[config.mk]
export PLATFORM = ihp-sg13g2
export DESIGN_NAME = motor_reg_bank
export DESIGN_NICKNAME = d
export VERILOG_FILES = /design/src/rtl/motor_reg_pkg.sv /design/src/rtl/motor_ctrl_reg.sv /design/src/rtl/motor_reg_bank.sv
export SDC_FILE = /design/constraint.sdc
export NUM_CORES = 1
export LEC_CHECK = 0
export BUFFER_PORTS_ARGS = -buffer_cell sg13g2_buf_4
export CORE_ASPECT_RATIO = 0.9
export CORE_MARGIN = 25
export CORE_UTILIZATION = 50
export DETAILED_ROUTE_END_ITERATION = 7
export PLACE_DENSITY_LB_ADDON = 0.25
export RECOVER_POWER = 25
export SYNTH_ARGS = -nofsm -noshare
export SYNTH_HDL_FRONTEND = slang
export SYNTH_SLANG_ARGS = --single-unit
[constraint.sdc]
create_clock -name clock -period 1.3 [get_ports clock]
set_input_delay 0.26 -clock clock [delete_from_list [all_inputs] [get_ports clock]]
set_output_delay 0.26 -clock clock [all_outputs]
set_load 0.02 [all_outputs]
[src/rtl/motor_reg_pkg.sv]
// Shared address-map constants, ctrl-register field layout and address helpers
// for the motor register bank.
package motor_reg_pkg;

    localparam int GLOBAL_STATUS = 'h00;
    localparam int BCAST_ALL     = 'h01;
    localparam int BCAST_ROT     = 'h02;
    localparam int BCAST_DRV     = 'h03;
    localparam int DRV_BASE      = 'h04;

    localparam int DRV_STRIDE      = 2;
    localparam int ROT_STRIDE      = 4;
    localparam int ROT_CTRL_OFS    = 0;
    localparam int ROT_STATUS_OFS  = 1;
    localparam int ROT_TARGET_OFS  = 2;
    localparam int ROT_CURRENT_OFS = 3;

    localparam int CTRL_BRAKE    = 7;
    localparam int CTRL_ENABLE   = 6;
    localparam int CTRL_DIR      = 5;
    localparam int CTRL_PWM_MSB  = 4;

    typedef struct packed {
        logic       brake;
        logic       enable;
        logic       direction;
        logic [4:0] pwm;
    } ctrl_t;

    function automatic int rot_base(input int num_drive);
        return DRV_BASE + DRV_STRIDE * num_drive;
    endfunction

    function automatic int servo_base(input int num_drive, input int num_rot);
        return rot_base(num_drive) + ROT_STRIDE * num_rot;
    endfunction

    // Motor index runs over drives first, then rotations.
    function automatic int ctrl_addr(input int idx, input int num_drive);
        if (idx < num_drive)
            return DRV_BASE + DRV_STRIDE * idx;
        return rot_base(num_drive) + ROT_STRIDE * (idx - num_drive) + ROT_CTRL_OFS;
    endfunction

    function automatic int status_addr(input int idx, input int num_drive);
        if (idx < num_drive)
            return DRV_BASE + DRV_STRIDE * idx + 1;
        return rot_base(num_drive) + ROT_STRIDE * (idx - num_drive) + ROT_STATUS_OFS;
    endfunction

endpackage

[src/rtl/motor_ctrl_reg.sv]
// One per-motor control register {brake,enable,direction,pwm}: loaded by its own
// address or a matching broadcast, with enable forced low on fault edge or watchdog trip.
module motor_ctrl_reg
    import motor_reg_pkg::*;
(
    input  logic       clock,
    input  logic       reset_n,
    input  logic       write_en,
    input  logic       addr_match,
    input  logic       bcast_match,
    input  logic [7:0] wr_data,
    input  logic       fault_rise,
    input  logic       wdog_clear,
    output logic [7:0] ctrl
);

    logic [7:0] ctrl_reg;
    logic [7:0] ctrl_next;

    always_comb begin
        ctrl_next = ctrl_reg;
        if (write_en && (addr_match || bcast_match))
            ctrl_next = wr_data;
        // Disable wins over a same-cycle write; the other fields still take wr_data.
        if (fault_rise || wdog_clear)
            ctrl_next[CTRL_ENABLE] = 1'b0;
    end

    always_ff @(posedge clock or negedge reset_n) begin
        if (!reset_n)
            ctrl_reg <= 8'h00;
        else
            ctrl_reg <= ctrl_next;
    end

    assign ctrl = ctrl_reg;

endmodule

[src/rtl/motor_reg_bank.sv]
// SPI-side register bank for drive/rotation motors and servos with sticky faults,
// auto-disable and registered reads. Optional host watchdog: define MOTOR_REG_WDOG_EN.
module motor_reg_bank
    import motor_reg_pkg::*;
#(
    parameter int         NUM_DRIVE   = 4,
    parameter int         NUM_ROT     = 4,
    parameter int         NUM_SERVO   = 4,
    parameter int         ADDR_W      = 6,
    parameter logic [7:0] SERVO_RST   = 8'h80,
    parameter int         WDOG_CYCLES = 1000000
) (
    input  logic                        clock,
    input  logic                        reset_n,
    input  logic [ADDR_W-1:0]           address,
    input  logic                        write_en,
    input  logic [7:0]                  wr_data,
    input  logic                        read_en,
    output logic [7:0]                  rd_data,
    output logic                        rd_valid,
    input  logic [NUM_DRIVE+NUM_ROT-1:0]     fault,
    input  logic [7*(NUM_DRIVE+NUM_ROT)-1:0] adc_temp,
    input  logic [8*NUM_ROT-1:0]        current_angle,
    output logic [NUM_DRIVE+NUM_ROT-1:0]     brake,
    output logic [NUM_DRIVE+NUM_ROT-1:0]     enable,
    output logic [NUM_DRIVE+NUM_ROT-1:0]     direction,
    output logic [5*(NUM_DRIVE+NUM_ROT)-1:0] pwm,
    output logic [8*NUM_ROT-1:0]        target_angle,
    output logic [8*NUM_SERVO-1:0]      servo_position,
    output logic                        wdog_expired
);

    localparam int NM         = NUM_DRIVE + NUM_ROT;
    localparam int ROT_BASE   = rot_base(NUM_DRIVE);
    localparam int SERVO_BASE = servo_base(NUM_DRIVE, NUM_ROT);
    localparam int MAP_SIZE   = SERVO_BASE + NUM_SERVO;

    if (MAP_SIZE > (1 << ADDR_W)) begin : g_map_too_big
        $error("motor_reg_bank: address map needs %0d entries, ADDR_W too small", MAP_SIZE);
    end
    if (WDOG_CYCLES < 1) begin : g_bad_wdog
        $error("motor_reg_bank: WDOG_CYCLES must be at least 1");
    end

    logic [NM-1:0][7:0]        ctrl_bits;
    logic [NM-1:0][6:0]        temp_reg;
    logic [NM-1:0]             sticky_reg;
    logic [NM-1:0]             fault_reg;
    logic [NUM_ROT-1:0][7:0]   target_reg;
    logic [NUM_ROT-1:0][7:0]   current_reg;
    logic [NUM_SERVO-1:0][7:0] servo_reg;
    logic [7:0]                read_value;
    logic                      wdog_clear;
    logic                      is_bcast_all;
    logic                      is_bcast_rot;
    logic                      is_bcast_drv;

    assign is_bcast_all = (address == ADDR_W'(BCAST_ALL));
    assign is_bcast_rot = (address == ADDR_W'(BCAST_ROT));
    assign is_bcast_drv = (address == ADDR_W'(BCAST_DRV));

    genvar gi;

    for (gi = 0; gi < NM; gi++) begin : g_motor
        logic  addr_match;
        logic  bcast_match;
        logic  status_read;
        ctrl_t fields;

        assign addr_match  = (address == ADDR_W'(ctrl_addr(gi, NUM_DRIVE)));
        assign status_read = read_en && (address == ADDR_W'(status_addr(gi, NUM_DRIVE)));

        if (gi < NUM_DRIVE) begin : g_drv
            assign bcast_match = is_bcast_all || is_bcast_drv;
        end else begin : g_rot
            assign bcast_match = is_bcast_all || is_bcast_rot;
        end

        motor_ctrl_reg u_ctrl (
            .clock       (clock),
            .reset_n     (reset_n),
            .write_en    (write_en),
            .addr_match  (addr_match),
            .bcast_match (bcast_match),
            .wr_data     (wr_data),
            .fault_rise  (fault[gi] && !fault_reg[gi]),
            .wdog_clear  (wdog_clear),
            .ctrl        (ctrl_bits[gi])
        );

        // A live fault keeps the sticky bit set even during a clearing read.
        always_ff @(posedge clock or negedge reset_n) begin
            if (!reset_n) begin
                fault_reg[gi]  <= 1'b0;
                sticky_reg[gi] <= 1'b0;
                temp_reg[gi]   <= 7'h00;
            end else begin
                fault_reg[gi] <= fault[gi];
                temp_reg[gi]  <= adc_temp[7*gi +: 7];
                if (fault[gi])
                    sticky_reg[gi] <= 1'b1;
                else if (status_read)
                    sticky_reg[gi] <= 1'b0;
            end
        end

        assign fields          = ctrl_t'(ctrl_bits[gi]);
        assign brake[gi]       = fields.brake;
        assign enable[gi]      = fields.enable;
        assign direction[gi]   = fields.direction;
        assign pwm[5*gi +: 5]  = fields.pwm;
    end

    for (gi = 0; gi < NUM_ROT; gi++) begin : g_rot_angle
        always_ff @(posedge clock or negedge reset_n) begin
            if (!reset_n) begin
                target_reg[gi]  <= 8'h00;
                current_reg[gi] <= 8'h00;
            end else begin
                current_reg[gi] <= current_angle[8*gi +: 8];
                if (write_en && address == ADDR_W'(ROT_BASE + ROT_STRIDE*gi + ROT_TARGET_OFS))
                    target_reg[gi] <= wr_data;
            end
        end
        assign target_angle[8*gi +: 8] = target_reg[gi];
    end

    for (gi = 0; gi < NUM_SERVO; gi++) begin : g_servo
        always_ff @(posedge clock or negedge reset_n) begin
            if (!reset_n)
                servo_reg[gi] <= SERVO_RST;
            else if (write_en && address == ADDR_W'(SERVO_BASE + gi))
                servo_reg[gi] <= wr_data;
        end
        assign servo_position[8*gi +: 8] = servo_reg[gi];
    end

    always_comb begin
        read_value = 8'h00;
        if (address == ADDR_W'(GLOBAL_STATUS))
            read_value = {wdog_expired, |sticky_reg, 6'b0};
        for (int i = 0; i < NM; i++) begin
            if (address == ADDR_W'(ctrl_addr(i, NUM_DRIVE)))
                read_value = ctrl_bits[i];
            if (address == ADDR_W'(status_addr(i, NUM_DRIVE)))
                read_value = {sticky_reg[i], temp_reg[i]};
        end
        for (int i = 0; i < NUM_ROT; i++) begin
            if (address == ADDR_W'(ROT_BASE + ROT_STRIDE*i + ROT_TARGET_OFS))
                read_value = target_reg[i];
            if (address == ADDR_W'(ROT_BASE + ROT_STRIDE*i + ROT_CURRENT_OFS))
                read_value = current_reg[i];
        end
        for (int i = 0; i < NUM_SERVO; i++) begin
            if (address == ADDR_W'(SERVO_BASE + i))
                read_value = servo_reg[i];
        end
    end

    // Sampling before the same-edge update gives pre-write data on read+write.
    always_ff @(posedge clock or negedge reset_n) begin
        if (!reset_n) begin
            rd_data  <= 8'h00;
            rd_valid <= 1'b0;
        end else begin
            rd_valid <= read_en;
            if (read_en)
                rd_data <= read_value;
        end
    end

`ifdef MOTOR_REG_WDOG_EN
    localparam int WDOG_W = $clog2(WDOG_CYCLES + 1);

    logic [WDOG_W-1:0] wdog_cnt_reg;
    logic              wdog_expired_reg;

    // Trip exactly on the 1->0 step; the counter then parks at 0 until a write.
    assign wdog_clear = !write_en && (wdog_cnt_reg == WDOG_W'(1));

    always_ff @(posedge clock or negedge reset_n) begin
        if (!reset_n) begin
            wdog_cnt_reg     <= WDOG_W'(WDOG_CYCLES);
            wdog_expired_reg <= 1'b0;
        end else if (write_en) begin
            wdog_cnt_reg     <= WDOG_W'(WDOG_CYCLES);
            wdog_expired_reg <= 1'b0;
        end else if (wdog_cnt_reg != '0) begin
            wdog_cnt_reg <= wdog_cnt_reg - WDOG_W'(1);
            if (wdog_clear)
                wdog_expired_reg <= 1'b1;
        end
    end

    assign wdog_expired = wdog_expired_reg;
`else
    assign wdog_clear   = 1'b0;
    assign wdog_expired = 1'b0;
`endif

endmodule

[ihp-sg13g2_excerpts/config.mk]
# Excerpt of ihp-sg13g2/config.mk
# The design's config.mk overrides what is set with ?=.
export DONT_USE_CELLS += \
sg13g2_lgcp_1 \
sg13g2_sighold \
sg13g2_slgcp_1 \
sg13g2_dfrbp_2
export IO_PLACER_V ?= Metal2
export IO_PLACER_H ?= Metal3
export CORE_MARGIN ?= 17.5
export PLACE_DENSITY ?= 0.65
export MIN_ROUTING_LAYER    ?= Metal2
export MAX_ROUTING_LAYER    ?= Metal5
[ihp-sg13g2_excerpts/tech.lef]
# Excerpt of ihp-sg13g2/lef/sg13g2_tech.lef
LAYER Metal1
  TYPE ROUTING ;
  DIRECTION HORIZONTAL ;
  PITCH 0.42 ;
  WIDTH 0.16 ;
END Metal1
LAYER Metal2
  TYPE ROUTING ;
  DIRECTION VERTICAL ;
  PITCH 0.48 ;
  WIDTH 0.20 ;
END Metal2
LAYER Metal3
  TYPE ROUTING ;
  DIRECTION HORIZONTAL ;
  PITCH 0.42 ;
  WIDTH 0.20 ;
END Metal3
LAYER Metal4
  TYPE ROUTING ;
  DIRECTION VERTICAL ;
  PITCH 0.48 ;
  WIDTH 0.20 ;
END Metal4
LAYER Metal5
  TYPE ROUTING ;
  DIRECTION HORIZONTAL ;
  PITCH 0.42 ;
  WIDTH 0.20 ;
END Metal5
# Excerpt of ihp-sg13g2/lef/sg13g2_stdcell.lef
SITE CoreSite
  CLASS CORE ;
  SIZE 0.48 BY 3.78 ;
END CoreSite
[ihp-sg13g2_excerpts/setRC.tcl]
# Excerpt of ihp-sg13g2/setRC.tcl
# kohm/um and pF/um, for estimates until the routed wires are extracted.
set_layer_rc -layer Metal2 -resistance 2.53519E-03 -capacitance 1.69121E-04
set_layer_rc -layer Metal3 -resistance 1.54329E-03 -capacitance 1.82832E-04
set_layer_rc -layer Metal4 -resistance 6.31424E-04 -capacitance 1.66454E-04
set_layer_rc -layer Metal5 -resistance 6.84051E-04 -capacitance 8.57431E-05
set_wire_rc -signal -resistance 2.07259E-03 -capacitance 1.73072E-04
set_wire_rc -clock -resistance 2.48603E-03 -capacitance 1.44812E-04
[ihp-sg13g2_excerpts/cells.lib]
/* Parts of the Liberty data used for synthesis and timing (excerpt, values as in the source).
   Cells: for some kinds of gate, the type with the most total area after synthesis (run 1). Some
   cells of the worst setup path after synthesis (run 1) are included. Some of that path's arcs have
   their delay table, in full. Where several tables fit an arc's edges, the slowest sets its delay;
   tables that set no delay on this path are left out. Other cells, attributes and tables are
   omitted. */
/* ihp-sg13g2/lib/sg13g2_stdcell_typ_1p20V_25C.lib */
library (sg13g2_stdcell_typ_1p20V_25C) {
  delay_model : table_lookup;
  capacitive_load_unit (1,pf);
  leakage_power_unit : "1pW";
  time_unit : "1ns";
  voltage_unit : "1V";
  nom_temperature : 25;
  nom_voltage : 1.2;
  operating_conditions (sg13g2_stdcell_typ_1p20V_25C) {
    process : 1;
    temperature : 25;
    voltage : 1.2;
  }
  lu_table_template (TIMING_DELAY_7x7ds1) {
    variable_1 : input_net_transition;
    variable_2 : total_output_net_capacitance;
  }
  cell (sg13g2_and4_1) {
    area : 14.5152;
    cell_leakage_power : 151.909;
    pin (X) {
      direction : "output";
      function : "(A*B*C*D)";
    }
    pin (A) {
      direction : "input";
      capacitance : 0.00236977;
    }
    pin (B) {
      direction : "input";
      capacitance : 0.00249579;
    }
    pin (C) {
      direction : "input";
      capacitance : 0.00249119;
    }
    pin (D) {
      direction : "input";
      capacitance : 0.00249915;
    }
  }
  cell (sg13g2_buf_2) {
    area : 9.072;
    cell_leakage_power : 181.545;
    pin (X) {
      direction : "output";
      function : "A";
    }
    pin (A) {
      direction : "input";
      capacitance : 0.00261926;
    }
  }
  cell (sg13g2_dfrbpq_1) {
    area : 48.9888;
    cell_leakage_power : 510.516;
    pin (Q) {
      direction : "output";
      function : "IQ";
    }
    pin (CLK) {
      direction : "input";
      capacitance : 0.00276968;
    }
    pin (D) {
      direction : "input";
      capacitance : 0.00141962;
    }
    pin (RESET_B) {
      direction : "input";
      capacitance : 0.00508666;
    }
    ff (IQ,IQN) {
      clear : "RESET_B'";
      clocked_on : "CLK";
      next_state : "D";
    }
  }
  cell (sg13g2_mux2_1) {
    area : 18.144;
    cell_leakage_power : 246.339;
    pin (X) {
      direction : "output";
      function : "(!S*A0)+(S*A1)";
      timing () {
        related_pin : "S";
        timing_sense : negative_unate;
        timing_type : combinational;
        when : "(A0 * !A1)";
        cell_fall (TIMING_DELAY_7x7ds1) {
          index_1 ("0.0186, 0.0966, 0.174, 0.3294, 0.6408, 1.263, 2.5074");
          index_2 ("0.001, 0.0234, 0.039, 0.0648, 0.108, 0.18, 0.3");
          values ( \
            "0.138607, 0.204684, 0.240811, 0.299048, 0.395457, 0.555442, 0.821987", \
            "0.171992, 0.237997, 0.274246, 0.332492, 0.428918, 0.58914, 0.855724", \
            "0.193266, 0.259153, 0.295551, 0.353757, 0.450214, 0.610351, 0.876965", \
            "0.223782, 0.289763, 0.326061, 0.384371, 0.480781, 0.640974, 0.90745", \
            "0.268417, 0.334422, 0.370815, 0.429111, 0.525507, 0.685743, 0.952196", \
            "0.330238, 0.396961, 0.433315, 0.491585, 0.588106, 0.748273, 1.01484", \
            "0.412935, 0.481315, 0.517845, 0.576458, 0.672935, 0.833431, 1.0999" \
          );
        }
      }
    }
    pin (A0) {
      direction : "input";
      capacitance : 0.00278055;
    }
    pin (A1) {
      direction : "input";
      capacitance : 0.00288461;
    }
    pin (S) {
      direction : "input";
      capacitance : 0.00505031;
    }
  }
  cell (sg13g2_nand4_1) {
    area : 10.8864;
    cell_leakage_power : 91.5718;
    pin (Y) {
      direction : "output";
      function : "!(A*B*C*D)";
    }
    pin (A) {
      direction : "input";
      capacitance : 0.00287103;
    }
    pin (B) {
      direction : "input";
      capacitance : 0.00301034;
    }
    pin (C) {
      direction : "input";
      capacitance : 0.00302907;
    }
    pin (D) {
      direction : "input";
      capacitance : 0.00299934;
    }
  }
  cell (sg13g2_nor2b_1) {
    area : 9.072;
    pin (Y) {
      direction : "output";
      function : "!(A+!B_N)";
      timing () {
        related_pin : "B_N";
        timing_sense : positive_unate;
        timing_type : combinational;
        cell_rise (TIMING_DELAY_7x7ds1) {
          index_1 ("0.0186, 0.0966, 0.174, 0.3294, 0.6408, 1.263, 2.5074");
          index_2 ("0.001, 0.0234, 0.039, 0.0648, 0.108, 0.18, 0.3");
          values ( \
            "0.0718906, 0.203199, 0.292994, 0.441362, 0.689935, 1.10338, 1.79305", \
            "0.105429, 0.236985, 0.327056, 0.475574, 0.724119, 1.13847, 1.82787", \
            "0.126989, 0.258726, 0.348764, 0.49739, 0.746092, 1.15988, 1.85035", \
            "0.15766, 0.290193, 0.380441, 0.529099, 0.777586, 1.19165, 1.88131", \
            "0.199678, 0.335331, 0.425212, 0.574097, 0.822785, 1.23694, 1.92687", \
            "0.257633, 0.399417, 0.489182, 0.638048, 0.887326, 1.3009, 1.99071", \
            "0.33249, 0.488753, 0.578974, 0.728364, 0.977157, 1.39116, 2.08124" \
          );
        }
      }
    }
    pin (A) {
      direction : "input";
      capacitance : 0.00292348;
    }
    pin (B_N) {
      direction : "input";
      capacitance : 0.00226593;
    }
  }
}
## Use of the excerpt's cells after synthesis (run 1)

Instances and area:

| cell | count | area of all instances (µm²) |
|---|---|---|
| dfrbpq_1 | 241 | 11,806.3 |
| nand4_1 | 196 | 2,133.7 |
| mux2_1 | 112 | 2,032.1 |
| and4_1 | 33 | 479.0 |
| buf_2 | 45 | 408.2 |
| nor2b_1 | 7 | 63.5 |
| other types (25) | 271 | 2,690.4 |
| total | 905 | 19,613.3 |

## Cell delays on the worst setup path before layout (run 1)

Ideal clock, no wire load.

| start of the path | value |
|---|---|
| kind | input-to-reg |
| arrival at the input port | 0.2600 ns |

Arc by arc:

| cell | arc | transitions | input slew (ns) | load (pF) | cell delay (ns) |
|---|---|---|---|---|---|
| buf_8 | A to X | fall to fall | 0.0000 | 0.0170 | 0.0598 |
| buf_4 | A to X | fall to fall | 0.0214 | 0.0295 | 0.0836 |
| nand2b_1 | A_N to Y | fall to fall | 0.0372 | 0.0036 | 0.0813 |
| buf_4 | A to X | fall to fall | 0.0368 | 0.0265 | 0.0889 |
| nor2_2 | A to Y | fall to rise | 0.0354 | 0.0144 | 0.0853 |
| nor2b_1 | B_N to Y | rise to rise | 0.0818 | 0.0027 | 0.1088 |
| buf_2 | A to X | rise to rise | 0.0532 | 0.0408 | 0.1340 |
| mux2_1 | S to X | rise to fall | 0.0927 | 0.0014 | 0.1716 |

| at the end point | value |
|---|---|
| arrival | 1.0732 ns |
| data required time | 1.1777 ns |
| setup slack | 0.1045 ns |

==> summary.txt, run 1 <==
Run status
  – Status: finished clean

Critical path
  – Max FO, Critical Path: 8
  – Worst Path Required: 1.46 ns
  – Crit Path Class: in2reg
  – Worst setup EP type: flip-flop
  – Startpoint types: input port
  – CP arrival: 1.42 ns

Place
  – Port bufs: 250
  – GPL Wtd Cong: 0.5654
  – Dpl cell area: 25060 µm²
  – Hpwl dp: 46.31 mm

Logic synthesis
  – Netlist cell types: 31
  – Seq cells post-synth: 241
  – Syn Inst Count: 905
  – Area leader, netlist: dfrbpq_1
  – Yosys top cell area share: 0.6020
  – Yosys warnings: 1
  – Register area share after synthesis: 0.6020
  – Synthesized area: 19610 µm²
  – Synth area leaders: dfrbpq_1 60%, nand4_1 11%, mux2_1 10%
  – Synthesized area per cell: 21.67 µm²
  – Net count after synthesis: 1019
  – Most common flop cell mapped by yosys: dfrbpq_1

Routing
  – ANT nets after route: 0
  – Final wirelength: 56.57 mm
  – DR pass1 iterations: 5
  – Vias: 9518
  – DR vias/cell: 7.035
  – Iteration-0 DRC Markers: 697
  – Residual DRC: 0
  – Wire length per cell: 41.81 µm

Layout
  – Commonest non-fill, non-tap cells in the layout: 241 x dfrbpq_1, 196 x nand4_1, 178 x buf_4
  – Area grow syn2layout: 35.63%
  – Share of cells above drive strength 1: 0.2402
  – Finished Cell Area: 26600 µm²
  – Largest register FFs: 64
  – Commonest non-fill, non-tap cell in the layout: dfrbpq_1
  – Fill cells: 1700
  – NumNets Final: 1466
  – # diodes: 0
  – Multi-input combinational cell area: 6401 µm²
  – Register area: 11810 µm²

Global routing
  – First-pass GRT wire length: 81.12 mm
  – Vias in the first global route: 9654
  – Total track usage: 0.1188
  – GRT Residual Overflow: 0
  – Initial antenna violation count: 1
  – Largest net degree at the start of global routing: 9

Clocking
  – Clock Sink Count: 241
  – CTS Hold Buffers Added: 0
  – Clk Latency, worst-skew pair: 0.30 ns
  – Number of setup buffers added after CTS: 0
  – TritonCTS buffer count: 40
  – Clk slew on worst S/H paths: 0.03 ns
  – CTS root buf: buf_8
  – CTS resizes: 0
  – CTS tree: done
  – Clock Tree Buf Depth: 3
  – Htree depth: 3

STA
  – # setup viols final: 0
  – Rel. slew slack: 0.8821
  – Tmin final: 1.254 ns
  – Final Max Tran Viols: 0
  – Post-Route Skew: 0.009867 ns
  – Worst-margin pin slew: 0.2956 ns
  – Max-fanout violation count: 0
  – Fmax: 0.7972 GHz
  – Worst hold slack: 0.07159 ns
  – Endpoints failing hold: 0
  – RSZ-0062 raised after global routing: false
  – Tcrit/Tclk final: 0.9650

Die
  – Starting Density: 0.5083
  – Chip width: 258.8 µm
  – Die span in y: 237.9 µm
  – Die area: 61560 µm²
  – Core Rows: 49
  – I/O Pins: 252
  – Core ar.: 38590 µm²
  – Tap Count: 0

Power and ir drop
  – VDD IR-drop max: 0.03186 V
  – Power Density: 775.0 nW/µm²
  – Pleak: 991.0 nW

Run
  – Max Cap Viol: 0

Hold path
  – Worst hold-check path type: in2reg
cell families after synthesis:
family | count (synthesis) | synth area share
muxes | 113 | 0.1056
and+or+nand+nor | 342 | 0.1852
buffers and inverters | 147 | 0.07132
DFF | 241 | 0.6020
AOI/OAI and AO/OA | 61 | 0.03560
other | 1 | 0.0003700
worst max-delay path, stage by stage:
cell and delay, ns:
buf_4 0.08, buf_2 0.08, nor2_1 0.08, buf_8 0.11
buf_1 0.14, nand4_1 0.08, nand4_1 0.15, nor4_1 0.31
a22oi_1 0.12
power by group:
| part | internal, mW | switching (mW) | total, mW |
|---|---|---|---|
| combinational | 1.38 | 1.31 | 2.69 |
| clock | 4.19 | 2.17 | 6.36 |
| sequential | 11.0 | 0.543 | 11.6 |
path summary, 6_finish.rpt:
| path | from | endpoint | slack, ns | cells past startpoint |
|---|---|---|---|---|
| setup / recovery | address[4] | rd_data[5]$_DFFE_PN0P_ | 0.05 | 9 |
| max in group asynchronous | reset_n | temp_reg[19]$_DFF_PN0_ | 0.23 | 4 |
| hold reg to reg | fault_reg[6]$_DFF_PN0_ | g_motor[6].u_ctrl.ctrl[6]$_DFFE_PN0P_ | 0.28 | 2 |
| min in group asynchronous | reset_n | temp_reg[35]$_DFF_PN0_ | 0.24 | 1 |
| hold / removal | adc_temp[17] | temp_reg[17]$_DFF_PN0_ | 0.07 | 1 |
| setup reg to reg | sticky_reg[4]$_DFFE_PN0P_ | rd_data[6]$_DFFE_PN0P_ | 0.27 | 5 |
Yosys cell counts (15+ instances only):
cell,number
o21ai_1,22
nand3_1,24
buf_1,38
buf_2,45
mux2_1,112
dfrbpq_1,241
buf_4,22
and4_1,33
nand4_1,196
inv_1,34
nand2_1,23
a221oi_1,15
stage by stage:
step	cells	TNS (ns)	total power, mW	setup slack [ns]	util
CTS	1353	0	20.68	0.1242	0.6938
detailed placement	1310	-6.984	14.38	-0.2056	0.6494
floorplan	905	0	12.49	0.1045	-
global route	1353	0	21.14	0.04233	0.6895
finish	1353	0	20.62	0.04554	0.6895
global placement	1310	-5.737	14.34	-0.1734	0.6494
layout make-up:
type | instances | share of cell area
Clock buffer | 42 | 0.06425
Clock inverter | 1 | 0.0002046
Inverter | 34 | 0.006957
Multi-Input combinational cell | 516 | 0.2406
Sequential cell | 241 | 0.4438
Tie cell | 1 | 0.0002728
Timing Repair Buffer | 518 | 0.2439
metal layers:
layer,part of all wire,vias up,routed length [µm],track usage
Metal1,-,4502,-,-
Metal4,0.052,4,2923,0.004909
Metal2,0.49,4544,27670,0.2807
Metal3,0.46,468,25950,0.1973
Metal5,0.00044,-,25,0
(Power assumes the default switching activity.)
==> inputs of run 2 (changes only) <==
Settings changed: GPL_TIMING_DRIVEN from default to 0, SKIP_CTS_REPAIR_TIMING from default to 1.
==> summary.txt, run 2 (same netlist as run 1, synthesis figures left out) <==
Run status
  – Status: finished with violations
  – Failing checks: setup timing

Power and ir drop
  – Power Density: 789.1 nW/µm²
  – Clock network fraction of total power: 0.310
  – Comb pwr share: 0.133
  – Flop pwr share: 0.557
  – Internal power: 16.56 mW
  – Pleak: 1011 nW
  – VDD IR-drop max: 0.01586 V
  – Switch share: 0.2009
  – Psw: 4.163 mW

STA
  – Fmax: 0.7447 GHz
  – Tmin final: 1.343 ns
  – Rel. slew slack: 0.8838
  – Tcrit/Tclk final: 1.033
  – Final Max Tran Viols: 0
  – RSZ-0062 raised after global routing: true
  – Worst hold slack: 0.06046 ns
  – Endpoints failing hold: 0
  – Max-fanout violation count: 0
  – PnR worst setup slack: -0.04281 ns
  – Post-Route Skew: 0.008848 ns
  – Worst-margin pin slew: 0.2913 ns
  – # setup viols final: 3

Die
  – Tap Count: 0
  – Die span in y: 237.9 µm
  – Core ar.: 38590 µm²
  – Starting Density: 0.5083
  – Die area: 61560 µm²
  – I/O Pins: 252
  – Core Rows: 49
  – Chip width: 258.8 µm

Clocking
  – Htree depth: 3
  – Clock Sink Count: 241
  – Clk Latency, worst-skew pair: 0.30 ns
  – TritonCTS buffer count: 40
  – Clock Tree Buf Depth: 3
  – Clk slew on worst S/H paths: 0.03 ns
  – CTS tree: done
  – CTS root buf: buf_8

Routing
  – Vias: 10050
  – Final wirelength: 64.99 mm
  – Iteration-0 DRC Markers: 977
  – DR vias/cell: 7.597
  – Residual DRC: 0
  – DR pass1 iterations: 5
  – Wire length per cell: 49.13 µm
  – ANT nets after route: 0

Critical path
  – Largest stage delay, worst path: 0.24 ns
  – Crit Path Class: in2reg
  – Worst setup EP type: flip-flop
  – Worst-path cell chain: buf_4 > buf_16 > buf_4 > nor2b_1 > buf_2 > buf_1 > buf_1 > buf_8 > and4_1 > a221oi_1 > and4_1 > a22oi_1
  – Startpoint types: input port
  – CP arrival: 1.51 ns
  – Max FO, Critical Path: 8
  – Slowest CP cell: and4_1
  – Worst Path Required: 1.46 ns

Place
  – GPL Wtd Cong: 0.5515
  – Port bufs: 239
  – Hpwl dp: 51.82 mm
  – Place WS: -0.9914 ns
  – Placed Cells: 1276

Layout
  – NumNets Final: 1436
  – Largest register FFs: 64
  – Commonest non-fill, non-tap cell in the layout: dfrbpq_1
  – Final Non-Filler Cells: 1323
  – Area grow syn2layout: 33.89%
  – Final Util: 0.6806
  – Commonest non-fill, non-tap cells in the layout: 241 x dfrbpq_1, 196 x nand4_1, 192 x buf_4
  – # diodes: 0
  – Share of cells above drive strength 1: 0.2562

Run
  – Max Cap Viol: 0

Global routing
  – First-pass GRT wire length: 89.42 mm
  – Total track usage: 0.1352
  – Vias in the first global route: 9835
  – Initial antenna violation count: 0
  – Largest net degree at the start of global routing: 9
  – GRT Residual Overflow: 0

Hold path
  – Worst hold-check path type: in2reg
-- run 2: cell types whose count changed in the layout (fill, tap and decap cells not counted), sizes merged --
cell and delta:
buf -33, dlygate4sd2 +3
-- run 2: final timing paths --
path	startpoint	endpoint	slack, ns	depth (start not counted)
setup / recovery	address[1]	rd_data[2]$_DFFE_PN0P_	-0.04	12
hold / removal	read_en	rd_valid$_DFF_PN0_	0.06	1
hold reg to reg	fault_reg[6]$_DFF_PN0_	g_motor[6].u_ctrl.ctrl[6]$_DFFE_PN0P_	0.28	2
setup reg to reg	sticky_reg[3]$_DFFE_PN0P_	rd_data[6]$_DFFE_PN0P_	0.26	5
max in group asynchronous	reset_n	temp_reg[43]$_DFF_PN0_	0.08	7
min in group asynchronous	reset_n	temp_reg[34]$_DFF_PN0_	0.52	3
-- run 2: cell type report --
cell class	instances	area [µm²]
timing repair buffer	375	4806
inverter	34	185.1
fill	1666	12330
clock inverter	1	5.443
tie	1	7.258
multi-input combinational	516	6494
buffer	113	1246
clock buffer	42	1709
sequential	241	11810
-- run 2: routing by layer --
| metal | vias to the layer above | wire length (µm) | global-route usage |
|---|---|---|---|
| Metal2 | 4790 | 28250 | 0.3036 |
| Metal1 | 4438 | - | - |
| Metal5 | - | 736 | 0.0006226 |
| Metal3 | 738 | 30060 | 0.2276 |
| Metal4 | 85 | 5950 | 0.01708 |
-- run 2: power by group through the flow --
stage	clock [mW]	combinational (mW)	sequential, mW
2_1_floorplan	0	0.709	11.8
3_3_place_gp	0	2.59	11.6
3_5_place_dp	0	2.72	11.6
4_1_cts	6.39	2.73	11.5
5_1_grt	6.66	2.91	11.6
6_report	6.42	2.76	11.5
-- run 2: through the flow --
stage | cell area (µm²) | power [mW] | TNS [ns]
4_1_cts | 25760 | 20.65 | -26.79
6_report | 26260 | 20.72 | -0.08737
3_5_place_dp | 24040 | 14.31 | -78.29
3_3_place_gp | 23080 | 14.21 | -172.23
5_1_grt | 26260 | 21.18 | -0.1425
2_1_floorplan | 19610 | 12.49 | 0
-- run 2: worst max-delay path, delay by kind of cell --
kind / cells / cell delay (ns)
buffers and inverters: 7 / 0.66
and+or+nand+nor: 3 / 0.37
AOI/OAI and AO/OA: 2 / 0.21
